--- src/rtl/kpscan.sv ---
// kpscan: autonomous 4x4 keypad scanner with debounce, 4-entry event FIFO and Wishbone access.
// Define KPSCAN_RELEASE_EN to queue release events as well as presses.
module kpscan #(
    parameter logic [15:0] CLKS_PER_COL   = 16'd1000,
    parameter logic [2:0]  DEBOUNCE_SCANS = 3'd4
) (
    input  logic        i_clk,
    input  logic        i_rst_n,
    input  logic        i_wb_cyc,
    input  logic        i_wb_stb,
    input  logic        i_wb_we,
    input  logic        i_wb_addr,
    input  logic [31:0] i_wb_data,
    output logic        o_wb_ack,
    output logic [31:0] o_wb_data,
    output logic [3:0]  o_kp_col,
    input  logic [3:0]  i_kp_row,
    output logic        o_kp_int
);
    typedef enum logic [1:0] {IDLE, SCAN, EVAL} fsm_t;
    fsm_t fsm;
    logic [3:0] row_m, rows;
    logic [1:0] col;
    logic [15:0] cnt, snap, prev_snap, keys, keys_nxt, diff;
    logic [2:0] stable, stable_nxt, count;
    logic [1:0] wr_ptr, rd_ptr;
    logic [4:0] fifo [4];
    logic [3:0] k;
    logic enable, overflow, run, req, wr0, rd1, pop, push, push_ok, take, rel;
    logic unused_wb_data;
    assign unused_wb_data = ^i_wb_data[30:1];
    assign req = i_wb_cyc && i_wb_stb;
    assign wr0 = req && i_wb_we && !i_wb_addr;
    assign rd1 = req && !i_wb_we && i_wb_addr;
    assign pop = rd1 && count != 3'd0;
    // A disable write takes effect on the same edge it is accepted
    assign run = wr0 ? i_wb_data[0] : enable;
    assign diff = snap ^ keys;
    assign stable_nxt = snap != prev_snap ? 3'd1 : stable == 3'd7 ? 3'd7 : stable + 3'd1;
    assign take = fsm == EVAL && run && stable_nxt >= DEBOUNCE_SCANS && diff != 16'h0;
    assign rel = keys[k];
    assign keys_nxt = take ? keys ^ (16'h1 << k) : keys;
`ifdef KPSCAN_RELEASE_EN
    assign push = take;
`else
    assign push = take && !rel;
`endif
    assign push_ok = push && (count != 3'd4 || pop);
    always_comb begin
        k = 4'd0;
        for (int i = 15; i >= 0; i--)
            if (diff[i]) k = 4'(i);
    end
    always_ff @(posedge i_clk) begin
        if (!i_rst_n) begin
            row_m     <= 4'hF;
            rows      <= 4'hF;
            fsm       <= IDLE;
            col       <= 2'd0;
            cnt       <= 16'd0;
            snap      <= 16'h0;
            prev_snap <= 16'h0;
            stable    <= 3'd0;
            keys      <= 16'h0;
            o_kp_col  <= 4'h0;
        end else begin
            row_m <= i_kp_row;
            rows  <= row_m;
            if (!run) begin
                fsm       <= IDLE;
                col       <= 2'd0;
                cnt       <= 16'd0;
                snap      <= 16'h0;
                prev_snap <= 16'h0;
                stable    <= 3'd0;
                keys      <= 16'h0;
                o_kp_col  <= 4'h0;
            end else begin
                case (fsm)
                    IDLE: if (rows != 4'hF || keys != 16'h0) begin
                        fsm      <= SCAN;
                        col      <= 2'd0;
                        cnt      <= 16'd0;
                        o_kp_col <= 4'hE;
                    end
                    SCAN: if (cnt == CLKS_PER_COL - 16'd1) begin
                        snap[4*col +: 4] <= ~rows;
                        cnt              <= 16'd0;
                        col              <= col + 2'd1;
                        fsm              <= col == 2'd3 ? EVAL : SCAN;
                        o_kp_col         <= col == 2'd3 ? 4'h0 : ~(4'b1 << (col + 2'd1));
                    end else begin
                        cnt <= cnt + 16'd1;
                    end
                    EVAL: begin
                        stable    <= stable_nxt;
                        prev_snap <= snap;
                        keys      <= keys_nxt;
                        col       <= 2'd0;
                        cnt       <= 16'd0;
                        fsm       <= snap == 16'h0 && keys_nxt == 16'h0 ? IDLE : SCAN;
                        o_kp_col  <= snap == 16'h0 && keys_nxt == 16'h0 ? 4'h0 : 4'hE;
                    end
                    default: fsm <= IDLE;
                endcase
            end
        end
    end
    always_ff @(posedge i_clk)
        if (push_ok) fifo[wr_ptr] <= {rel, k};
    always_ff @(posedge i_clk) begin
        if (!i_rst_n) begin
            wr_ptr    <= 2'd0;
            rd_ptr    <= 2'd0;
            count     <= 3'd0;
            overflow  <= 1'b0;
            enable    <= 1'b1;
            o_wb_ack  <= 1'b0;
            o_wb_data <= 32'h0;
            o_kp_int  <= 1'b0;
        end else begin
            o_wb_ack <= req;
            o_kp_int <= count != 3'd0;
            if (wr0) enable <= i_wb_data[0];
            // A drop in the same cycle as a clear still leaves overflow set
            if (wr0 && i_wb_data[31]) overflow <= 1'b0;
            if (push && !push_ok) overflow <= 1'b1;
            if (push_ok) wr_ptr <= wr_ptr + 2'd1;
            if (pop) rd_ptr <= rd_ptr + 2'd1;
            count <= count + {2'b0, push_ok} - {2'b0, pop};
            if (req && !i_wb_we)
                o_wb_data <= i_wb_addr ? (pop ? {1'b1, 26'h0, fifo[rd_ptr]} : 32'h0)
                                       : {overflow, count, enable, 11'h0, keys};
        end
    end
endmodule

--- config.mk ---
export PLATFORM = ihp-sg13g2
export DESIGN_NAME = kpscan
export DESIGN_NICKNAME = d
export VERILOG_FILES = /design/src/rtl/kpscan.sv
export SDC_FILE = /design/constraint.sdc
export NUM_CORES = 1
export LEC_CHECK = 0
export BUFFER_PORTS_ARGS = -buffer_cell sg13g2_buf_2
export CORE_UTILIZATION = 50
export DETAILED_ROUTE_END_ITERATION = 6
export PLACE_DENSITY = 0.7
export SLEW_MARGIN = 20
export SYNTH_ARGS = -nofsm -noshare
export SYNTH_HDL_FRONTEND = slang
export SYNTH_SLANG_ARGS = --single-unit
--- constraint.sdc ---
create_clock -name i_clk -period 2.5 [get_ports i_clk]
set_input_delay 0.25 -clock i_clk [delete_from_list [all_inputs] [get_ports i_clk]]
set_output_delay 0.25 -clock i_clk [all_outputs]
set_load 0.005 [all_outputs]
==> results of run 1 <==
-- Yosys cell counts (all sizes together) --
| library cell | n | area [sq um] |
|---|---|---|
| dfrbpq | 137 | 6711 |
| nor2 | 126 | 914.5 |
| buf | 99 | 947.1 |
| nand2 | 90 | 653.2 |
| a21oi | 72 | 658.6 |
| xnor2 | 48 | 696.7 |
| nor3 | 45 | 415.5 |
| o21ai | 45 | 408.2 |
| inv | 36 | 196.0 |
| nand4 | 33 | 359.3 |
| mux2 | 29 | 526.2 |
| nor4 | 28 | 370.1 |
| nand2b | 23 | 208.7 |
| nand3 | 20 | 181.4 |
| xor2 | 19 | 275.8 |
| nor2b | 16 | 145.2 |
| a221oi | 13 | 188.7 |
| a22oi | 12 | 130.2 |
| and2 | 12 | 108.9 |
| a21o | 10 | 127.0 |
| and4 | 8 | 116.1 |
| mux4 | 7 | 266.7 |
| or3 | 6 | 76.20 |
| and3 | 5 | 63.50 |
| or2 | 5 | 45.36 |
| nand3b | 4 | 50.80 |
| or4 | 1 | 14.52 |
| tiehi | 1 | 7.258 |
| tielo | 1 | 7.258 |
-- power by group through the flow --
stage,Combinational [uW],Clock (uW),Sequential [uW]
5_1_grt,161,2860,3000
4_1_cts,137,2750,3000
6_report,142,2730,3000
3_5_place_dp,137,0,3030
2_1_floorplan,99.6,0,3020
3_3_place_gp,135,0,3030
-- state kept, by name, indices dropped and copies added (netlist names), 16 cells and up, named ones only --
register / cells
cnt: 16
o_wb_data: 21
prev_snap: 16
snap: 16
keys: 16
fifo: 20
-- layer usage --
layer | track usage, % | wire (microns)
Metal5 | 0 | 40
Metal4 | 0.1035 | 1306
Metal3 | 15.56 | 13640
Metal2 | 21.74 | 14420
-- worst paths after layout --
kind | startpoint | end
min | i_kp_row[3] | row_m[3]$_SDFF_PN1_
min reg2reg | row_m[2]$_SDFF_PN1_ | rows[2]$_SDFF_PN1_
max reg2reg | snap[8]$_SDFFE_PN0P_ | fifo[2][1]$_DFFE_PP_
max | snap[8]$_SDFFE_PN0P_ | fifo[2][1]$_DFFE_PP_
-- kinds of logic after synthesis --
family | Yosys count | share of synthesized area (%)
compound gates | 152 | 10.17
xor+xnor | 67 | 6.540
buf+inv | 135 | 7.687
flops | 137 | 45.13
mux | 36 | 5.332
other cells | 2 | 0.09761
simple gates | 422 | 25.04
-- layout by cell type (no fill, tap or decap), types with 21 or more instances in the layout --
| master | netlist | routed |
|---|---|---|
| nor4_1 | 22 | 21 |
| buf_8 | 6 | 34 |
| nand2_1 | 90 | 90 |
| dfrbpq_1 | 137 | 137 |
| xnor2_1 | 48 | 48 |
| nor3_1 | 44 | 44 |
| buf_2 | 16 | 45 |
| mux2_1 | 29 | 29 |
| nand4_1 | 33 | 33 |
| buf_1 | 63 | 77 |
| o21ai_1 | 45 | 45 |
| tiehi | 1 | 137 |
| nor2_1 | 126 | 126 |
| a21oi_1 | 71 | 70 |
| nand2b_1 | 23 | 23 |
| inv_1 | 36 | 45 |
-- through the flow --
step / hold slack (ns) / cells / instance area, sq um
6_report: 0.03879 / 1181 / 17570
5_1_grt: 0.01005 / 1181 / 17570
4_1_cts: 0.02562 / 1176 / 17480
3_5_place_dp: 0.2559 / 1118 / 15930
3_3_place_gp: 0.2569 / 1118 / 15930
2_1_floorplan: 0.2526 / 1097 / 15930
-- what timing repair did --
action | CTS | global route
setup endpoints to repair | 0 | 25
resized for setup | 0 | 6
setup buffers | 0 | 5
-- critical path: cells and delay by family (launching register included) --
family	cells	cell delay, ns
DFF	1	0.27
buffers and inverters	1	0.15
AOI/OAI and AO/OA	3	0.52
and+or+nand+nor	4	0.62
xor gates and xnor gates	1	0.22
muxes	2	0.45
-- final cells by class --
type	instances	share of cell area [%]
clock buffers	49	8.560
clock inverters	9	0.2788
inverters	36	1.115
multi-input cells	677	39.94
flip-flops and latches	137	38.19
tie cells	148	6.113
repair buffers	125	5.803
==> results by group, run 1 <==
Status
  – Status: complete, but fails checks
  – Failing checks: fanout limit

Finish
  – Ratio of cells with drive above 1 in the final layout: 9.060%
  – Area taken by multi-input logic gates: 0.007018 sq mm
  – Nets@finish: 1,216
  – FILL cells: 1,574
  – FF+latch area: 0.006711 sq mm
  – ANT cells: 0
  – Fin util: 60.12%
  – Area growth syn-to-layout: 18.17%

Drt
  – Via count: 7,141
  – Post-DRT Antenna Nets: 0
  – Post-Route WL: 29.41 mm
  – Via density: 6.047
  – DRT Pass-1 Iters: 4
  – Avg WL per Cell: 24.90 microns
  – DR iter-0 viols: 408
  – DRC Markers: 0

Global route
  – Total congestion overflow: 0
  – First-pass GRT wire length: 45.82 mm
  – Largest net degree at the start of global routing: 17
  – Vias in the first global route: 7,056
  – GRT Overall Usage: 9.208%
  – Initial antenna violation count: 0

STA
  – Final TNS setup: 0 ns
  – Final Hold Vio Count: 0
  – Max-slew headroom: 75.08%
  – Fmax: 422.2 MHz
  – Least-Margin Pin Slew: 0.6249 ns
  – Fin crit share: 94.74%
  – Fin Clk Skew: 0.02013 ns
  – Setup violators final: 0
  – Tmin final: 2.368 ns
  – Final slew viol count: 0
  – Final WS setup: 0.1316 ns
  – Max-fanout violation count: 1
  – Unrepaired setup endpoints after global routing: no

Critical path
  – Crit end category: flop
  – Data required, critical path: 2.74 ns
  – Worst reg-to-reg setup slack: 0.13 ns
  – Slowest CP cell: mux4_1
  – Max FO, Critical Path: 6
  – Startpoint class of the critical path: flop
  – Worst Reg-to-Reg Cells: 11
  – CP Cell Sequence: xnor2_1 > nor3_1 > or3_1 > a21o_1 > a21oi_1 > mux4_1 > a22oi_1 > and3_1 > nor4_2 > buf_2 > mux2_1
  – Worst setup path class: flop to flop
  – Arr. time, crit path: 2.61 ns
  – Crit-path max cell delay: 0.30 ns

Power
  – Switching Fraction: 15.95%
  – Switching power: 936.7 uW
  – Final Power: 5874 uW
  – Lkg Pwr: 0.8157 uW
  – Sequential Power Share: 51.1%
  – Power per Cell Area: 334.3 mW/mm^2
  – P_int: 4936 uW
  – Clk pwr share: 46.5%
  – Peak supply drop: 14,640 uV
  – Gate power share: 2.4%

Logic synthesis
  – Avg Inst Size Synth: 15.64 sq um
  – Flop and latch count out of synthesis: 137
  – Mapped Area: 0.01487 sq mm
  – Synth cell types: 35
  – YS warnings: 1
  – Mapped Cells: 951
  – Register area share after synthesis: 45.13%

CTS
  – CTS root buf: buf_8
  – Clock transition at path regs: 0.03 ns
  – CTS Sinks: 137
  – CTS buffer count: 49
  – CTS tree: built
  – Cts hold-fix bufs: 0
  – Skew-Pair Late Insertion Delay: 0.38 ns
  – H-tree level count: 5
  – CTS Buffer Depth: 3

Die
  – DIE AREA: 0.04304 sq mm
  – IO Pins: 80
  – Core area: 0.02923 sq mm
  – Initial Util: 50.88%
  – TAP cells: 0
  – Row count: 45
  – Die Span Y: 207.5 microns
  – Die Wd: 207.5 microns

Place
  – Buffers on Ports: 38
  – RD Place Congestion: 0.5290
  – Hpwl dp: 22.63 mm
  – Dpl ws: 0.1330 ns

Min path
  – Min-delay worst type: input port to flop
  – Hold Path Stages: 2

Run
  – MaxCap Viol Count: 0
(Power assumes the default switching activity.)
==> inputs of run 2 (changes only) <==
Settings changed: ABC_AREA from default to 1, PLACE_DENSITY 0.7 to 0.71.
==> run 2 against run 1 <==
  * The run still ends with fanout limit unresolved
  * Clock skew fell by 0.013 ns
  * Register-to-register slack lost 0.07 ns
  * Highest routed layer is now Metal4
  * Worst setup slack worse by 0.072 ns
  * Final area down 5.8%
  * Synthesized cell count fell by 11%
==> results by group, run 2 <==
STA
  – Max-slew headroom: 83.51% (was 75.08%)
  – Final TNS setup: 0 ns (unchanged)
  – Final WS setup: 0.05927 ns (was 0.1316 ns)
  – Setup violators final: 0 (unchanged)
  – Tmin final: 2.441 ns (was 2.368 ns)
  – Fin Clk Skew: 0.006786 ns (was 0.02013 ns)
  – Final Hold Vio Count: 0 (unchanged)
  – Fmax: 409.7 MHz (was 422.2 MHz)
  – Least-Margin Pin Slew: 0.4134 ns (was 0.6249 ns)
  – Max-fanout violation count: 1 (unchanged)
  – Final slew viol count: 0 (unchanged)
  – Unrepaired setup endpoints after global routing: yes (was no)
  – Fin crit share: 97.63% (was 94.74%)
  – Hold Slack: 0.04295 ns (was 0.03879 ns)

Min path
  – Min-delay worst type: input port to flop (unchanged)
  – Min-Delay Endpoint: row_m[3]$_SDFF_PN1_ (unchanged)
  – Hold Path Stages: 2 (unchanged)
  – Hold Crit Start: i_kp_row[3] (unchanged)

Logic synthesis
  – Area share of the largest cell type after synthesis: 51.76% (was 45.13%)
  – Synth cell types: 33 (was 35)
  – Register area share after synthesis: 51.76% (was 45.13%)
  – Largest cells by area after synthesis: dfrbpq_1, nand2_1, a21oi_1, o21ai_1, xnor2_1 (was dfrbpq_1, nor2_1, xnor2_1, nand2_1, a21oi_1)
  – Flop and latch count out of synthesis: 137 (unchanged)
  – Ys flop type: dfrbpq_1 (unchanged)
  – Synth area leader: dfrbpq_1 (unchanged)
  – Count leader, synth: dfrbpq_1 (unchanged)
  – Mapped Area: 0.01297 sq mm (was 0.01487 sq mm)
  – Avg Inst Size Synth: 15.33 sq um (was 15.64 sq um)
  – YS warnings: 1 (unchanged)
  – Commonest cells in the netlist: dfrbpq_1, nand2_1, a21oi_1, inv_1, o21ai_1 (was dfrbpq_1, nor2_1, nand2_1, a21oi_1, buf_1)
  – Mapped Cells: 846 (was 951)

Die
  – Initial Util: 50.94% (was 50.88%)
  – TAP cells: 0 (unchanged)
  – Row count: 42 (was 45)
  – Die Span Y: 196.0 microns (was 207.5 microns)
  – IO Pins: 80 (unchanged)
  – Core area: 0.02545 sq mm (was 0.02923 sq mm)
  – Die Wd: 196.0 microns (was 207.5 microns)
  – DIE AREA: 0.03843 sq mm (was 0.04304 sq mm)

Finish
  – Design Area, Final: 0.01655 sq mm (was 0.01757 sq mm)
  – Register name with the most flops: o_wb_data (unchanged)
  – Fin util: 65.01% (was 60.12%)
  – Biggest regs: o_wb_data: 21 flops, fifo: 20 flops (unchanged)
  – Most frequent cells in the layout: tiehi, dfrbpq_1, nand2_1 (was dfrbpq_1, tiehi, nor2_1)
  – ANT cells: 0 (unchanged)
  – Ratio of cells with drive above 1 in the final layout: 14.27% (was 9.060%)
  – Commonest non-fill, non-tap cell in the layout: tiehi
  – Area growth syn-to-layout: 27.62% (was 18.17%)
  – Nets@finish: 1,184 (was 1,216)
  – Flip-flop count of the largest register after layout: 21 (unchanged)

Global route
  – GRT Overall Usage: 8.878% (was 9.208%)
  – Total congestion overflow: 0 (unchanged)
  – Largest net degree at the start of global routing: 17 (unchanged)
  – Vias in the first global route: 6,454 (was 7,056)
  – First-pass GRT wire length: 39.92 mm (was 45.82 mm)
  – Metal2 Resource Use GR: 20.89% (was 21.74%)
  – Initial antenna violation count: 0 (unchanged)
  – Metal4 usage: 0.4850% (was 0.1035%)
  – Layer with the highest usage: Metal2 (unchanged)
  – Metal3 usage: 14.81% (was 15.56%)

Power
  – Switching Fraction: 15.74% (was 15.95%)
  – Clk pwr share: 46.4% (was 46.5%)
  – Power per Cell Area: 352.9 mW/mm^2 (was 334.3 mW/mm^2)
  – Lkg Pwr: 0.6549 uW (was 0.8157 uW)
  – Sequential Power Share: 51.1% (about the same)
  – P_int: 4920 uW (was 4936 uW)
  – Peak supply drop: 17,020 uV (was 14,640 uV)
  – Switching power: 918.8 uW (was 936.7 uW)
  – Gate power share: 2.5% (was 2.4%)

CTS
  – CTS buffer count: 49 (unchanged)
  – CTS Buffer Depth: 3 (unchanged)
  – CTS Sinks: 137 (unchanged)
  – Skew-Pair Late Insertion Delay: 0.37 ns (was 0.38 ns)
  – Clock transition at path regs: 0.03 ns (about the same)
  – CTS root buf: buf_8 (unchanged)
  – H-tree level count: 5 (unchanged)
  – CTS tree: built (unchanged)

Drt
  – Post-DRT Antenna Nets: 0 (unchanged)
  – DRC Markers: 0 (unchanged)
  – Post-Route WL: 24.94 mm (was 29.41 mm)
  – DR iter-0 viols: 279 (was 408)
  – Via density: 5.429 (was 6.047)
  – DRT Pass-1 Iters: 5 (was 4)
  – Avg WL per Cell: 21.70 microns (was 24.90 microns)
  – Via count: 6,238 (was 7,141)

Critical path
  – Crit end category: flop (unchanged)
  – CP Buf/Inv Count: 1 (unchanged)
  – Max FO, Critical Path: 4 (was 6)
  – Data required, critical path: 2.74 ns (about the same)
  – Startpoint class of the critical path: flop (unchanged)
  – Slowest CP cell: dfrbpq_2 (was mux4_1)
  – Worst r2r dst: o_kp_col[3]$_SDFFE_PN0P_ (was fifo[2][1]$_DFFE_PP_)
  – Crit-path max cell delay: 0.19 ns (was 0.30 ns)
  – Worst setup path class: flop to flop (unchanged)
  – CP Cell Sequence: xor2_1 > nor4_2 > nand4_1 > nor3_2 > nand3_1 > nor3_2 > and2_2 > nor2b_2 > nand2_1 > xnor2_1 > nor4_2 > nand4_1 > buf_4 > nand2b_1 > nand2b_1 > a21oi_1 (was xnor2_1 > nor3_1 > or3_1 > a21o_1 > a21oi_1 > mux4_1 > a22oi_1 > and3_1 > nor4_2 > buf_2 > mux2_1)
  – Arr. time, crit path: 2.69 ns (was 2.61 ns)
  – Worst Reg-to-Reg Cells: 16 (was 11)
  – RR Startpoint: snap[5]$_SDFFE_PN0P_ (was snap[8]$_SDFFE_PN0P_)
  – CP delay by family, top: simple AND/OR/NAND/NOR gates (unchanged)
  – Worst reg-to-reg setup slack: 0.06 ns (was 0.13 ns)

Place
  – Hpwl dp: 19.02 mm (was 22.63 mm)
  – RD Place Congestion: 0.5202 (was 0.5290)
  – Placement Cell Area: 0.01467 sq mm (was 0.01593 sq mm)
  – Buffers on Ports: 38 (unchanged)
  – Dpl ws: -0.04666 ns (was 0.1330 ns)

Status
  – Status: complete, but fails checks (unchanged)
  – Failing checks: fanout limit (unchanged)

Run
  – MaxCap Viol Count: 0 (unchanged)
-- run 2: power by group through the flow --
stage | logic, uW | clock network, uW | registers (uW)
after floorplan | 92.5 | 0 | 3000
after global placement | 137 | 0 | 3000
after detailed placement | 139 | 0 | 3010
after CTS | 140 | 2740 | 2980
after global routing | 168 | 2850 | 2980
final | 146 | 2710 | 2980
-- run 2: cell families after synthesis --
family | synth area share, %
xor gates and xnor gates | 5.486
buffers and inverters | 5.961
other | 0.1120
and+or+nand+nor | 25.26
muxes | 0.1399
AOI/OAI and AO/OA | 11.28
DFF | 51.76
-- run 2: worst max-delay path by stage --
stage	startpoint	endpoint	slack [ns]	depth (start not counted)
6_report	snap[5]$_SDFFE_PN0P_	o_kp_col[3]$_SDFFE_PN0P_	0.06	16
5_1_grt	snap[5]$_SDFFE_PN0P_	o_kp_col[3]$_SDFFE_PN0P_	-0.13	16
4_1_cts	snap[13]$_SDFFE_PN0P_	o_kp_col[1]$_SDFFE_PN0P_	0.009	17
3_5_place_dp	snap[13]$_SDFFE_PN0P_	o_kp_col[1]$_SDFFE_PN0P_	-0.05	17
3_3_place_gp	snap[13]$_SDFFE_PN0P_	o_kp_col[3]$_SDFFE_PN0P_	0.007	17
2_1_floorplan	snap[15]$_SDFFE_PN0P_	fifo[2][1]$_DFFE_PP_	0.41	27
-- run 2: worst reg2reg max path, stage by stage (launching register included) --
cell      delay, ns
dfrbpq_2       0.19
xor2_1         0.12
nor4_2         0.16
nand4_1        0.19
nor3_2         0.15
nand3_1        0.16
nor3_2         0.13
and2_2         0.16
nor2b_2        0.12
nand2_1        0.07
xnor2_1        0.15
nor4_2         0.18
nand4_1        0.15
buf_4          0.12
nand2b_1       0.10
nand2b_1       0.09
a21oi_1        0.07
-- run 2: layout make-up --
cell class                      instances  area (sq um)
Clock inverter                          9         48.99
Tie cell                              148          1074
Clock buffer                           49          1504
Fill cell                            1279          8905
Timing Repair Buffer                  142          1168
Multi-Input combinational cell        585          5596
Sequential cell                       137          6719
Inverter                               79         437.3
-- run 2: what timing repair did --
| item | in CTS | in global routing |
|---|---|---|
| cloned | 0 | 0 |
| setup buffers | 0 | 20 |
| hold buffers | 0 | 0 |
| gates resized for setup | 4 | 28 |
| pin swaps | 2 | 22 |
| endpoints found under the setup margin | 3 | 26 |
-- run 2: through the flow --
stage               std cells  power [uW]
finish                   1149        5839
global placement         1072        3141
global route             1149        5998
floorplan                 992        3096
CTS                      1130        5859
detailed placement       1072        3144
-- run 2: metal layers --
metal / share of wire, % / wire length (microns) / vias up
Metal2: 49 / 12260 / 2735
Metal4: 4.7 / 1166 / 0
Metal3: 46 / 11510 / 166
Metal5: 0 / 0 / -
Metal1: - / - / 3337
==> inputs of run 3 (changes only) <==
Settings changed: RECOVER_POWER from default to 100.
==> run 3 against run 2 <==
  * The run still ends with fanout limit unresolved
  * Non-clock buffer count unchanged
  * Die area unchanged
  * Hold slack is essentially flat
  * Clock-buffer cell count unchanged
  * Via count decreased by 0.43%
  * Fmax up 0.35%
  * Register-to-register slack hardly changed
  * Critical path type unchanged
  * Largest cell class unchanged
  * Largest power group unchanged
==> results by group, run 3 (synthesized netlist as in run 2, its figures left out) <==
Finish
  – Area growth syn-to-layout: 27.20% (was 27.62%)
  – Ratio of cells with drive above 1 in the final layout: 11.66% (was 14.27%)
  – Register name with the most flops: o_wb_data (unchanged)
  – Biggest regs: o_wb_data: 21 flops, fifo: 20 flops (unchanged)
  – FILL cells: 1,283 (was 1,279)
  – Nets@finish: 1,184 (unchanged)
  – ANT cells: 0 (unchanged)
  – Commonest non-fill, non-tap cell in the layout: tiehi (unchanged)
  – Most frequent cells in the layout: tiehi, dfrbpq_1, nand2_1 (unchanged)
  – Fin util: 64.80% (was 65.01%)
  – Non-Filler Instances: 1,149 (unchanged)
  – Flip-flop count of the largest register after layout: 21 (unchanged)

Critical path
  – Worst r2r dst: o_kp_col[3]$_SDFFE_PN0P_ (unchanged)
  – Crit-path max cell delay: 0.19 ns (about the same)
  – Startpoint class of the critical path: flop (unchanged)
  – CP Cell Sequence: xor2_1 > nor4_2 > nand4_1 > nor3_2 > nand3_1 > nor3_2 > and2_2 > nor2b_2 > nand2_1 > xnor2_1 > nor4_2 > nand4_1 > buf_4 > nand2b_1 > nand2b_1 > a21oi_1 (unchanged)
  – RR Startpoint: snap[5]$_SDFFE_PN0P_ (unchanged)
  – Max FO, Critical Path: 4 (unchanged)
  – Crit end category: flop (unchanged)
  – Arr. time, crit path: 2.68 ns (was 2.69 ns)
  – Slowest CP cell: dfrbpq_2 (unchanged)
  – Data required, critical path: 2.74 ns (about the same)
  – Worst setup path class: flop to flop (unchanged)
  – Worst Reg-to-Reg Cells: 16 (unchanged)
  – Worst reg-to-reg setup slack: 0.07 ns (was 0.06 ns)

Global route
  – Vias in the first global route: 6,454 (unchanged)
  – First-pass GRT wire length: 39.92 mm (unchanged)
  – Largest net degree at the start of global routing: 17 (unchanged)
  – Total congestion overflow: 0 (unchanged)
  – Initial antenna violation count: 0 (unchanged)
  – GRT Overall Usage: 8.878% (unchanged)

Power
  – Power per Cell Area: 353.7 mW/mm^2 (was 352.9 mW/mm^2)
  – Final Power: 5834 uW (was 5839 uW)
  – Peak supply drop: 17,000 uV (was 17,020 uV)
  – Lkg Pwr: 0.6559 uW (was 0.6549 uW)

CTS
  – H-tree level count: 5 (unchanged)
  – Skew-Pair Late Insertion Delay: 0.37 ns (about the same)
  – CTS Buffer Depth: 3 (unchanged)
  – CTS tree: built (unchanged)
  – CTS root buf: buf_8 (unchanged)
  – Cts hold-fix bufs: 0 (unchanged)
  – CTS buffer count: 49 (unchanged)
  – CTS Sinks: 137 (unchanged)
  – Clock transition at path regs: 0.03 ns (about the same)

Drt
  – DR iter-0 viols: 273 (was 279)
  – Avg WL per Cell: 21.68 microns (was 21.70 microns)
  – Metal3 WL: 11.51 mm (about the same)
  – Post-Route WL: 24.91 mm (was 24.94 mm)
  – Via density: 5.406 (was 5.429)
  – Post-DRT Antenna Nets: 0 (unchanged)
  – DRT Pass-1 Iters: 4 (was 5)
  – Metal4 wire len: 1.116 mm (was 1.166 mm)
  – DRC Markers: 0 (unchanged)
  – Routed length on Metal2: 12.28 mm (was 12.26 mm)
  – Highest metal layer with signal wires: Metal4 (unchanged)
  – Via count: 6,211 (was 6,238)

Die
  – DIE AREA: 0.03843 sq mm (unchanged)
  – Die Span Y: 196.0 microns (unchanged)
  – TAP cells: 0 (unchanged)
  – Initial Util: 50.94% (unchanged)
  – IO Pins: 80 (unchanged)
  – Core area: 0.02545 sq mm (unchanged)
  – Die Wd: 196.0 microns (unchanged)
  – Row count: 42 (unchanged)

STA
  – Fmax: 411.1 MHz (was 409.7 MHz)
  – Max-slew headroom: 83.38% (was 83.51%)
  – Unrepaired setup endpoints after global routing: yes (unchanged)
  – Tmin final: 2.432 ns (was 2.441 ns)
  – Hold Slack: 0.04311 ns (was 0.04295 ns)
  – Setup violators final: 0 (unchanged)
  – Max-fanout violation count: 1 (unchanged)
  – Fin crit share: 97.29% (was 97.63%)
  – Final slew viol count: 0 (unchanged)
  – Final Hold Vio Count: 0 (unchanged)
  – Least-Margin Pin Slew: 0.4167 ns (was 0.4134 ns)
  – Fin Clk Skew: 0.006760 ns (was 0.006786 ns)

Min path
  – Min-Delay Endpoint: row_m[3]$_SDFF_PN1_ (unchanged)
  – Hold Crit Start: i_kp_row[3] (unchanged)
  – Min-delay worst type: input port to flop (unchanged)
  – Hold Path Stages: 2 (unchanged)

Place
  – Buffers on Ports: 38 (unchanged)
  – RD Place Congestion: 0.5202 (unchanged)
  – Placed cells: 1,072 (unchanged)
  – Hpwl dp: 19.02 mm (unchanged)

Status
  – Status: complete, but fails checks (unchanged)
  – Failing checks: fanout limit (unchanged)

Run
  – MaxCap Viol Count: 0 (unchanged)
==> run 3: power by group <==
part | internal (uW) | switching [uW]
logic | 36.5 | 106
clock network | 1910 | 804
registers | 2970 | 7.47
total | 4920 | 917
==> run 3: routing by layer <==
metal / track usage [%] / up-vias
Metal4: 0.4850 / 0
Metal2: 20.89 / 2717
Metal3: 14.81 / 157
Metal5: 0 / -
Metal1: - / 3337
==> run 3: timing repair <==
action,CTS,global route
resized for setup,4,28
setup endpoints to repair,3,26
pin swaps,2,22
endpoints found under the hold margin,0,0
setup buffers,0,20
==> run 3: through the flow <==
step / cell area [sq um] / setup slack [ns] / setup TNS [ns]
floorplan: 14030 / 0.4080 / 0
global placement: 14670 / 0.006813 / 0
detailed placement: 14670 / -0.04666 / -0.1037
CTS: 16250 / 0.009365 / 0
global route: 16490 / -0.1341 / -0.5006
finish: 16490 / 0.06778 / 0
==> run 3: cell type report <==
| class | instances | area (sq um) | share of cell area (%) |
|---|---|---|---|
| Sequential cell | 137 | 6719 | 40.74 |
| Timing Repair Buffer | 142 | 1116 | 6.766 |
| Inverter | 79 | 435.5 | 2.640 |
| Multi-Input combinational cell | 585 | 5596 | 33.93 |
| Clock inverter | 9 | 48.99 | 0.2970 |
| Clock buffer | 49 | 1504 | 9.120 |
| Tie cell | 148 | 1074 | 6.513 |
==> run 3: worst max-delay path, delay by kind of cell (launching register included) <==
family	cells	cell delay, ns
xor gates and xnor gates	2	0.27
buffers and inverters	1	0.12
and+or+nand+nor	12	1.67
AOI/OAI and AO/OA	1	0.07
DFF	1	0.19
==> run 3: how the worst max path moves through the flow <==
stage,start,end,slack [ns],cells after the start
6_report,snap[5]$_SDFFE_PN0P_,o_kp_col[3]$_SDFFE_PN0P_,0.07,16
5_1_grt,snap[5]$_SDFFE_PN0P_,o_kp_col[3]$_SDFFE_PN0P_,-0.13,16
4_1_cts,snap[13]$_SDFFE_PN0P_,o_kp_col[1]$_SDFFE_PN0P_,0.009,17
3_5_place_dp,snap[13]$_SDFFE_PN0P_,o_kp_col[1]$_SDFFE_PN0P_,-0.05,17
3_3_place_gp,snap[13]$_SDFFE_PN0P_,o_kp_col[3]$_SDFFE_PN0P_,0.007,17
2_1_floorplan,snap[15]$_SDFFE_PN0P_,fifo[2][1]$_DFFE_PP_,0.41,27
